`src/rtl/writeback_queue.sv`:
```
// Four-entry in-order writeback queue in front of the register bank.
// Define WBQ_FORWARD_EN to forward queued data to reads instead of flagging hazards.
module writeback_queue (
    input  logic        clk,
    input  logic        rst_n,
    input  logic        wb_valid,
    output logic        wb_ready,
    input  logic [2:0]  wb_sel,
    input  logic [15:0] wb_data,
    input  logic        rf_hold,
    output logic [2:0]  rf_write_choose,
    output logic        rf_in_or_not,
    output logic [15:0] rf_input_wire,
    input  logic [2:0]  rd_sel_one,
    input  logic [2:0]  rd_sel_two,
    input  logic [15:0] rf_out1,
    input  logic [15:0] rf_out2,
    output logic [15:0] rd_data_one,
    output logic [15:0] rd_data_two,
    output logic        rd_hazard_one,
    output logic        rd_hazard_two,
    output logic [2:0]  q_count
);

    logic [2:0]  sel_q  [4];
    logic [15:0] data_q [4];
    logic [1:0]  wptr_q, wptr_d;
    logic [1:0]  rptr_q, rptr_d;
    logic [2:0]  cnt_q, cnt_d;
    logic        push, pop;

    assign wb_ready = (cnt_q != 3'd4);
    assign push     = wb_valid && wb_ready;
    assign pop      = (cnt_q != 3'd0) && !rf_hold;
    assign q_count  = cnt_q;

    assign rf_in_or_not    = pop;
    assign rf_write_choose = pop ? sel_q[rptr_q] : 3'd0;
    assign rf_input_wire   = pop ? data_q[rptr_q] : 16'd0;

    always_comb begin
        wptr_d = push ? wptr_q + 2'd1 : wptr_q;
        rptr_d = pop ? rptr_q + 2'd1 : rptr_q;
        cnt_d  = cnt_q;
        if (push && !pop) begin
            cnt_d = cnt_q + 3'd1;
        end else if (pop && !push) begin
            cnt_d = cnt_q - 3'd1;
        end
    end

    always_ff @(posedge clk) begin
        if (!rst_n) begin
            wptr_q <= 2'd0;
            rptr_q <= 2'd0;
            cnt_q  <= 3'd0;
        end else begin
            wptr_q <= wptr_d;
            rptr_q <= rptr_d;
            cnt_q  <= cnt_d;
        end
    end

    // Storage is left uncleared; pointers alone define validity.
    always_ff @(posedge clk) begin
        if (push) begin
            sel_q[wptr_q]  <= wb_sel;
            data_q[wptr_q] <= wb_data;
        end
    end

    logic        hit1, hit2;
    logic [1:0]  idx;
`ifdef WBQ_FORWARD_EN
    logic [15:0] fwd1, fwd2;
`endif

    // Scan oldest to youngest so the youngest match wins.
    always_comb begin
        hit1 = 1'b0;
        hit2 = 1'b0;
        idx  = rptr_q;
`ifdef WBQ_FORWARD_EN
        fwd1 = 16'd0;
        fwd2 = 16'd0;
`endif
        for (int i = 0; i < 4; i++) begin
            idx = rptr_q + 2'(i);
            if (3'(i) < cnt_q) begin
                if (sel_q[idx] == rd_sel_one) begin
                    hit1 = 1'b1;
`ifdef WBQ_FORWARD_EN
                    fwd1 = data_q[idx];
`endif
                end
                if (sel_q[idx] == rd_sel_two) begin
                    hit2 = 1'b1;
`ifdef WBQ_FORWARD_EN
                    fwd2 = data_q[idx];
`endif
                end
            end
        end
    end

`ifdef WBQ_FORWARD_EN
    assign rd_data_one   = hit1 ? fwd1 : rf_out1;
    assign rd_data_two   = hit2 ? fwd2 : rf_out2;
    assign rd_hazard_one = 1'b0;
    assign rd_hazard_two = 1'b0;
`else
    assign rd_data_one   = rf_out1;
    assign rd_data_two   = rf_out2;
    assign rd_hazard_one = hit1;
    assign rd_hazard_two = hit2;
`endif

endmodule

```
`config.mk`:
```
export PLATFORM = ihp-sg13g2
export DESIGN_NAME = writeback_queue
export DESIGN_NICKNAME = d
export VERILOG_FILES = /design/src/rtl/writeback_queue.sv
export SDC_FILE = /design/constraint.sdc
export NUM_CORES = 1
export LEC_CHECK = 0
export BUFFER_PORTS_ARGS = -buffer_cell sg13g2_buf_2
export CAP_MARGIN = 40
export CORE_MARGIN = 30
export CORE_UTILIZATION = 30
export DETAILED_ROUTE_END_ITERATION = 6
export GPL_ROUTABILITY_DRIVEN = 0
export PLACE_DENSITY = 0.55
export SYNTH_ARGS = -nofsm -noshare
export SYNTH_HDL_FRONTEND = slang
export SYNTH_SLANG_ARGS = --single-unit
```
`constraint.sdc`:
```
create_clock -name clk -period 1.18 [get_ports clk]
set_input_delay 0.118 -clock clk [delete_from_list [all_inputs] [get_ports clk]]
set_output_delay 0.118 -clock clk [all_outputs]
set_load 0.05 [all_outputs]
```
==> summary.txt, run 1 <==
grt ovf: 0
total wire length: 15150 um
Min Hold Slack: 0.03575 ns
RSZ-0062 raised after global routing: true
Synth Instances: 341
DR vias/cell: 5.508
setup slack after layout: -0.3095 ns
# IOs: 119
Root Driver: buf_8
Num CTS Buffers: 17
core area: 26920 um^2
worst-margin pin slew: 0.1802 ns
initial antenna violation count: 0
critical path class: reg2out
worst reg2reg path depth: 8
setup_tns: -2.755 ns
vias in the first global route: 3221
P&R area growth vs syn: 31.53%
crit path launch: rptr_q[0]
# rows: 43
IR drop worst, VDD: 16890 uV
pins over their fanout limit: 1
Worst slew margin: 0.9281
largest fanout on the critical path: 8
initial core utilization: 0.3072
FF+latch count, synth: 85
Clock Sinks: 85
FF-to-FF Start: q_count[1]
hold_sp: wb_data[11]
dpl ws: -0.04768 ns
Max H-tree Level: 4
WL Metal2: 8083 um
endpoint class of the critical path: output pin
simple-gate share of the synthesized area: 0.06209
max_cap viols: 0
share of cells above drive strength 1: 0.2461
Metal3 WL: 6908 um
clk slew on worst S/H paths: 0.03 ns
WHS Path Cells: 2
Die H: 226.0 um
first-pass GRT wire length: 22980 um
final hold vios: 0
FMAX: 0.6713 GHz
status: finished, violations left
TritonCTS clock tree: done
final worst path period share: 1.262
Vias: 2842
Final min period: 1.490 ns
Setup Viol. Count Final: 24
Syn. warnings: 1
mux contribution to synthesized area: 0.2944
Metal4 routed WL: 160 um
GRT Overall Usage: 0.04076
initial DRC count: 100
largest family of logic cells by synthesized area: multiplexers
crit start category: flip-flop
Nets: 568
sequential share of the synthesized area: 0.5035
Die Footprint: 51090 um^2
required time of the critical path: 1.06 ns
clock latency on the worst-skew pair: 0.30 ns
HPWL Detailed: 11630 um
DRC errors left: 0
Hold Crit Class: in2reg
synth unique cells: 29
mean routed wirelength per cell: 29.37 um
Core Util, Final: 0.4041
area of the mapped netlist: 8270 um^2
Tap Cells: 0
XOR/XNOR Fraction of Synth Area: 0.04914
Clock Path Buffers: 2
failing checks: fanout limit, setup timing
compound-cell area share of the yosys netlist: 0.01009
final count of pins violating max slew: 0
Final ANT Viol Nets: 0
drt first pass iters: 4
synthesized area per cell: 24.25 um^2
P_leak: 1095 nW
ant diodes: 0
largest net degree at the start of global routing: 17
Power Dens Cells: 994.5 nW/um^2
Die W: 226.0 um
final setup skew: 0.009821 ns
Main synth FF type: dfrbpq_1
Data arrival, critical path: 1.37 ns
IO buf count: 54
through the flow:
| stage | instance area, um^2 | total power [W] | cells |
|---|---|---|---|
| floorplan | 8896 | 0.006932 | 425 |
| global placement | 9148 | 0.007380 | 462 |
| detailed placement | 9148 | 0.007401 | 462 |
| CTS | 10370 | 0.01072 | 495 |
| global route | 10880 | 0.01125 | 516 |
| finish | 10880 | 0.01082 | 516 |
critical path, stage by stage, from the launching register on:
cell and delay (ns):
dfrbpq_2 0.25, buf_8 0.11, mux4_1 0.25, xnor2_1 0.10, nand4_1 0.13, nand4_1 0.09, buf_4 0.14
logic make-up after synthesis:
logic type | count (synthesis)
multiplexers | 110
flip-flops | 85
buffers and inverters | 55
AND/OR/NAND/NOR | 54
XOR/XNOR | 28
AO/OA/AOI/OAI | 8
other | 1
per-layer routing:
| layer | track usage | vias to the layer above | part of all wire |
|---|---|---|---|
| Metal5 | 0 | - | 0 |
| Metal4 | 0.001537 | 0 | 0.011 |
| Metal3 | 0.06991 | 40 | 0.46 |
| Metal2 | 0.09411 | 1255 | 0.53 |
| Metal1 | - | 1547 | - |
worst paths after layout:
path | to | slack, ns
max | rd_hazard_one | -0.31
min | data_q[3][11] | 0.04
max reg2reg | sel_q[2][2] | 0
min reg2reg | data_q[1][10] | 0.32
area by class of cell:
type	count	area, um^2
Clock buffer	17	749.3
Inverter	5	27.22
Sequential cell	85	4175
Multi-Input combinational cell	200	3464
Timing Repair Buffer	113	1785
Fill cell	1624	16040
Clock inverter	11	59.88
Tie cell	85	616.9
repair_timing:
item	CTS	global route
setup buffers	4	16
hold endpoints to repair	1	13
hold buffers	1	6
pin swaps	12	15
endpoints found under the setup margin	22	69
resized for setup	47	44
Yosys cell counts (2+ instances only):
cell,instances,share of area
and2_1,20,0.022
nand4_1,10,0.013
dfrbpq_1,85,0.50
buf_8,6,0.017
inv_1,5,0.0033
nand2_1,6,0.0053
nand3_1,3,0.0033
a21oi_1,3,0.0033
o21ai_1,3,0.0033
buf_4,2,0.0035
buf_16,4,0.022
nor2_1,4,0.0035
mux2_1,88,0.19
xnor2_1,28,0.049
mux4_1,22,0.10
nor3_1,2,0.0022
buf_1,35,0.031
nor2_2,2,0.0026
buf_2,3,0.0033
state kept, by name, indices dropped and copies added, names as in the netlist, named ones only:
name,flops
data_q,64
wptr_q,2
q_count,3
sel_q,12
rptr_q,2
cell usage in the layout, fill, tap and decap left out, drive strengths merged, types with 4 or more instances in the layout:
cell type,count
mux2,88
dfrbpq,85
a21oi,4
and2,20
dlygate4sd3,7
nor2,6
xnor2,28
inv,16
nand4,10
mux4,22
tiehi,85
nand2,7
buf,123
where the power goes:
| part | internal (W) | switching (W) | total [W] |
|---|---|---|---|
| sequential | 0.00485 | 0.000329 | 0.00518 |
| clock | 0.00206 | 0.000931 | 0.00299 |
| combinational | 0.00163 | 0.00102 | 0.00265 |
Power figures use the tool's default switching activity.
==> inputs of run 2 (changes only) <==
- ABC_AREA: default -> 1
- PLACE_DENSITY: 0.55 -> 0.54
==> summary.txt, run 2 <==
Max H-tree Level: 4
Data arrival, critical path: 1.37 ns
r2r setup slk: 0.09 ns
mean routed wirelength per cell: 21.44 um
setup slack after layout: -0.3039 ns
status: finished, violations left
Layout Cells excl Fill: 874
Power Dens Cells: 852.4 nW/um^2
Hold Crit Class: in2reg
HPWL Detailed: 14270 um
initial DRC count: 153
WHS Path Cells: 3
CP peak stage delay: 0.21 ns
post-synth top area share: 0.4563
Clock Path Buffers: 2
worst-margin pin slew: 0.1738 ns
final hold vios: 0
crit start category: flip-flop
ant diodes: 0
largest fanout on the critical path: 8
IO buf count: 54
GRT Overall Usage: 0.04637
area of the mapped netlist: 9126 um^2
final worst path period share: 1.258
FMAX: 0.6739 GHz
P&R area growth vs syn: 38.81%
crit path cell chain: buf_8 > inv_8 > buf_8 > nand2_1 > nand3_1 > buf_1 > nand3_1 > nand2_1 > nand3_1 > nand2_2 > nand2_2 > nand2_2 > buf_8
Slowest cell on crit path: dfrbpq_2
P_leak: 1185 nW
Setup Viol. Count Final: 21
TritonCTS clock tree: done
Root Driver: buf_8
Die W: 234.4 um
IR drop worst, VDD: 19370 uV
critical path class: reg2out
total wire length: 18740 um
Die H: 234.4 um
grt ovf: 0
hold endpoint: data_q[1][5]
Metal4 routed WL: 107 um
end of the worst register-to-register path: data_q[3][9]
share of cells above drive strength 1: 0.2700
# IOs: 119
max_cap viols: 0
FF+latch count, synth: 85
synthesized area per cell: 13.62 um^2
Reg with most FFs: data_q
setup_tns: -2.636 ns
Nets: 926
Die Footprint: 54950 um^2
core area: 30210 um^2
sequential share of the synthesized area: 0.4563
max reg flops: 64
failing checks: fanout limit, setup timing
final setup skew: 0.003784 ns
pins over their fanout limit: 1
Num CTS Buffers: 17
Metal3 WL: 8556 um
clk slew on worst S/H paths: 0.03 ns
fillers: 1905
Clock Sinks: 85
Tap Cells: 0
worst reg2reg path depth: 9
DR vias/cell: 5.097
FF-to-FF Start: q_count[1]
Vias: 4455
Final min period: 1.484 ns
WL Metal2: 10070 um
cell accounting for the most synthesized area: dfrbpq_1
final count of pins violating max slew: 0
required time of the critical path: 1.06 ns
endpoint class of the critical path: output pin
initial antenna violation count: 0
hold_sp: wb_data[5]
cell with the most instances after synthesis: nand2_1
DRC errors left: 0
Syn. warnings: 1
Worst slew margin: 0.9307
Synth Instances: 670
drt first pass iters: 4
first-pass GRT wire length: 28990 um
commonest non-fill, non-tap cell in the layout: nand2_1
CP bufs+invs: 5
top cells by area, synth: dfrbpq_1 (46%), nand2_1 (13%), o21ai_1 (10%), a21oi_1 (4.6%), nand3_1 (4.5%)
top cells by instance count after synthesis: nand2_1 (159), o21ai_1 (104), dfrbpq_1 (85)
RSZ-0062 raised after global routing: true
highest-count cells in the layout ignoring fill and taps: nand2_1 (134), o21ai_1 (104), tiehi (85)
placed cell count: 821
clock latency on the worst-skew pair: 0.30 ns
vias in the first global route: 4660
initial core utilization: 0.3021
# rows: 46
largest net degree at the start of global routing: 17
Main synth FF type: dfrbpq_1
cell family with most CP delay: simple AND/OR/NAND/NOR gates
crit path launch: rptr_q[0]
Final ANT Viol Nets: 0
synth unique cells: 23
==> run 2: cell types whose count changed after synthesis, sizes merged, moves of 18 or more <==
cell	before	now
mux4	22	0
o21ai	3	104
mux2	88	1
nand2	7	175
inv	5	73
a21oi	4	46
and2	20	0
nand2b	2	33
buf	50	68
nand3	3	45
==> run 2: tightest hold or removal path, delay by kind of cell <==
kind                   cells  cell delay [ns]
AOI/OAI and AO/OA          1             0.07
buffers and inverters      2             0.13
==> run 2: how the worst max path moves through the flow <==
stage / endpoint / slack [ns] / cells after the start
6_report: rd_hazard_two / -0.30 / 13
5_1_grt: rd_hazard_two / -0.44 / 11
4_1_cts: rd_hazard_two / -0.33 / 11
3_5_place_dp: rd_hazard_two / -0.14 / 14
3_3_place_gp: rd_hazard_two / -0.15 / 14
2_1_floorplan: rf_input_wire[15] / -0.02 / 6
==> run 2: layout make-up <==
type                            instances  area [um^2]  share of cell area
Timing Repair Buffer                  160         2468              0.1948
Clock buffer                           17        749.3             0.05915
Clock inverter                         11        59.88            0.004726
Tie cell                               85        616.9             0.04870
Inverter                               73        455.4             0.03595
Multi-Input combinational cell        443         4142              0.3270
Sequential cell                        85         4177              0.3297
==> run 2: routing by layer <==
metal   GRT usage  part of all wire  vias up
Metal1          -                 -     2493
Metal2     0.1085              0.54     1929
Metal3    0.07924              0.46       33
Metal4  0.0003984            0.0057        0
Metal5          0                 0        -
==> run 2: cells by family after synthesis <==
family	Yosys count	share of synthesized area
AOI/OAI and AO/OA	150	0.1491
xor gates and xnor gates	13	0.02068
and+or+nand+nor	279	0.2463
other	1	0.0007952
buffers and inverters	141	0.1249
DFF	85	0.4563
muxes	1	0.001988
==> run 2: repair_timing <==
action                                 in CTS  in global routing
gates cloned                                0                  0
pin swaps                                  36                 25
endpoints found under the hold margin       1                  0
hold buffers                                1                  0
resized for setup                         154                 39
setup endpoints to repair                  22                 89
setup buffers                              12                 14
==> run 2: power breakdown <==
group	total (W)	internal (W)	switching, W
clock	0.00299	0.00206	0.000937
sequential	0.00508	0.00482	0.000258
combinational	0.00273	0.00130	0.00143
total	0.0108	0.00817	0.00262
==> run 2: metrics by stage <==
stage | total power [W] | cell area (um^2) | worst slack (ns) | utilization | hold slack, ns
finish | 0.01080 | 12670 | -0.3039 | 0.4193 | 0.05467
global route | 0.01132 | 12670 | -0.4406 | 0.4193 | 0.04146
CTS | 0.01078 | 12370 | -0.3262 | 0.4094 | 0.03237
detailed placement | 0.007184 | 10310 | -0.1396 | 0.3414 | 0.2362
global placement | 0.007164 | 10310 | -0.1498 | 0.3414 | 0.2362
floorplan | 0.006701 | 9809 | -0.01589 | - | 0.2051
==> inputs of run 3 (changes only) <==
- HOLD_SLACK_MARGIN: default -> 0.12
==> summary.txt, run 3 (synthesized netlist as in run 2, its figures left out) <==
Final min period: 1.487 ns
Max H-tree Level: 4
worst reg2reg path depth: 9
crit start category: flip-flop
DR vias/cell: 5.030
Root Driver: buf_8
placed cell count: 821
Die Footprint: 54950 um^2
WL Metal2: 10200 um
HPWL Detailed: 14270 um
Setup Viol. Count Final: 21
max_cap viols: 0
TritonCTS clock tree: done
commonest non-fill, non-tap cell in the layout: nand2_1
setup slack after layout: -0.3067 ns
fillers: 1887
IO buf count: 54
max reg flops: 64
highest-count cells in the layout ignoring fill and taps: nand2_1 (134), o21ai_1 (104), tiehi (85)
dpl ws: -0.1396 ns
largest fanout on the critical path: 8
GRT Overall Usage: 0.04681
Data arrival, critical path: 1.37 ns
first-pass GRT wire length: 29390 um
Die W: 234.4 um
final setup skew: 0.004538 ns
Layout Cells excl Fill: 895
Die H: 234.4 um
endpoint class of the critical path: output pin
drt first pass iters: 4
Metal4 routed WL: 88 um
Clock Path Buffers: 2
final count of pins violating max slew: 0
Metal3 WL: 8565 um
FMAX: 0.6726 GHz
Reg with most FFs: data_q
core area: 30210 um^2
share of cells above drive strength 1: 0.2637
DRC errors left: 0
Final ANT Viol Nets: 0
vias in the first global route: 4735
Worst slew margin: 0.9304
largest net degree at the start of global routing: 17
# IOs: 119
initial DRC count: 165
worst-margin pin slew: 0.1745 ns
Min Hold Slack: 0.1624 ns
status: finished, violations left
P&R area growth vs syn: 42.57%
Tap Cells: 0
Power Dens Cells: 833.3 nW/um^2
failing checks: fanout limit, setup timing
grt ovf: 0
ant diodes: 0
final hold vios: 0
final worst path period share: 1.260
Clock Sinks: 85
Multi-input gate area: 4142 um^2
IR drop worst, VDD: 19420 uV
WHS Path Cells: 4
clk slew on worst S/H paths: 0.03 ns
required time of the critical path: 1.06 ns
# rows: 46
pins over their fanout limit: 1
clock latency on the worst-skew pair: 0.30 ns
register area: 4177 um^2
Nets: 947
critical path class: reg2out
Hold Crit Class: in2reg
initial core utilization: 0.3021
Num CTS Buffers: 17
mean routed wirelength per cell: 21.06 um
initial antenna violation count: 0
total wire length: 18850 um
Vias: 4502
P_leak: 1170 nW
RSZ-0062 raised after global routing: true
-- run 3: worst max-delay path, cell delays in order (launching register included) --
cell      delay, ns
dfrbpq_2       0.21
xor2_1         0.19
buf_8          0.14
nand2_2        0.05
nand3_1        0.05
nand2_1        0.08
nor2_2         0.08
nand2_2        0.06
nand2_2        0.04
nand2_2        0.05
nand2_2        0.05
buf_8          0.09
-- run 3: final cells by class --
class	instances	share of cell area
sequential	85	0.3210
tie	85	0.04741
timing repair buffer	181	0.2160
multi-input combinational	443	0.3184
clock inverter	11	0.004602
clock buffer	17	0.05759
inverter	73	0.03500
-- run 3: through the flow --
| step | util | area [um^2] | power (W) | setup TNS (ns) |
|---|---|---|---|---|
| 6_report | 0.4306 | 13010 | 0.01084 | -2.654 |
| 5_1_grt | 0.4306 | 13010 | 0.01137 | -4.863 |
| 4_1_cts | 0.4207 | 12710 | 0.01082 | -3.268 |
| 3_5_place_dp | 0.3414 | 10310 | 0.007184 | -0.4170 |
| 3_3_place_gp | 0.3414 | 10310 | 0.007164 | -0.3688 |
| 2_1_floorplan | - | 9809 | 0.006701 | -0.1271 |
-- run 3: what timing repair did --
item                                    4_1_cts  5_1_grt
setup buffers                                12       14
pin swaps                                    36       25
endpoints found under the setup margin       22       89
hold endpoints to repair                     85        0
gates resized for setup                     154       39
hold buffers                                 22        0
gates cloned                                  0        0
-- run 3: where the power goes --
group          switching, W  internal, W  total [W]
sequential         0.000255      0.00482    0.00507
combinational       0.00143      0.00134    0.00277
clock              0.000941      0.00206    0.00300
total               0.00263      0.00821     0.0108
-- run 3: metal layers --
layer   share of wire  up-vias  GRT usage
Metal4         0.0047        0  0.0003984
Metal3           0.45       30    0.07980
Metal2           0.54     1939     0.1098
Metal5              0        -          0
Metal1              -     2533          -
-- run 3: path summary, 6_finish.rpt --
check                                    from            end  slack [ns]
worst min register to register  data_q[1][10]  data_q[1][10]        0.28
worst min-delay path                  rf_hold      rptr_q[0]        0.16
worst max register to register     q_count[1]   data_q[3][9]        0.10
worst max-delay path                rptr_q[0]  rd_hazard_two       -0.31
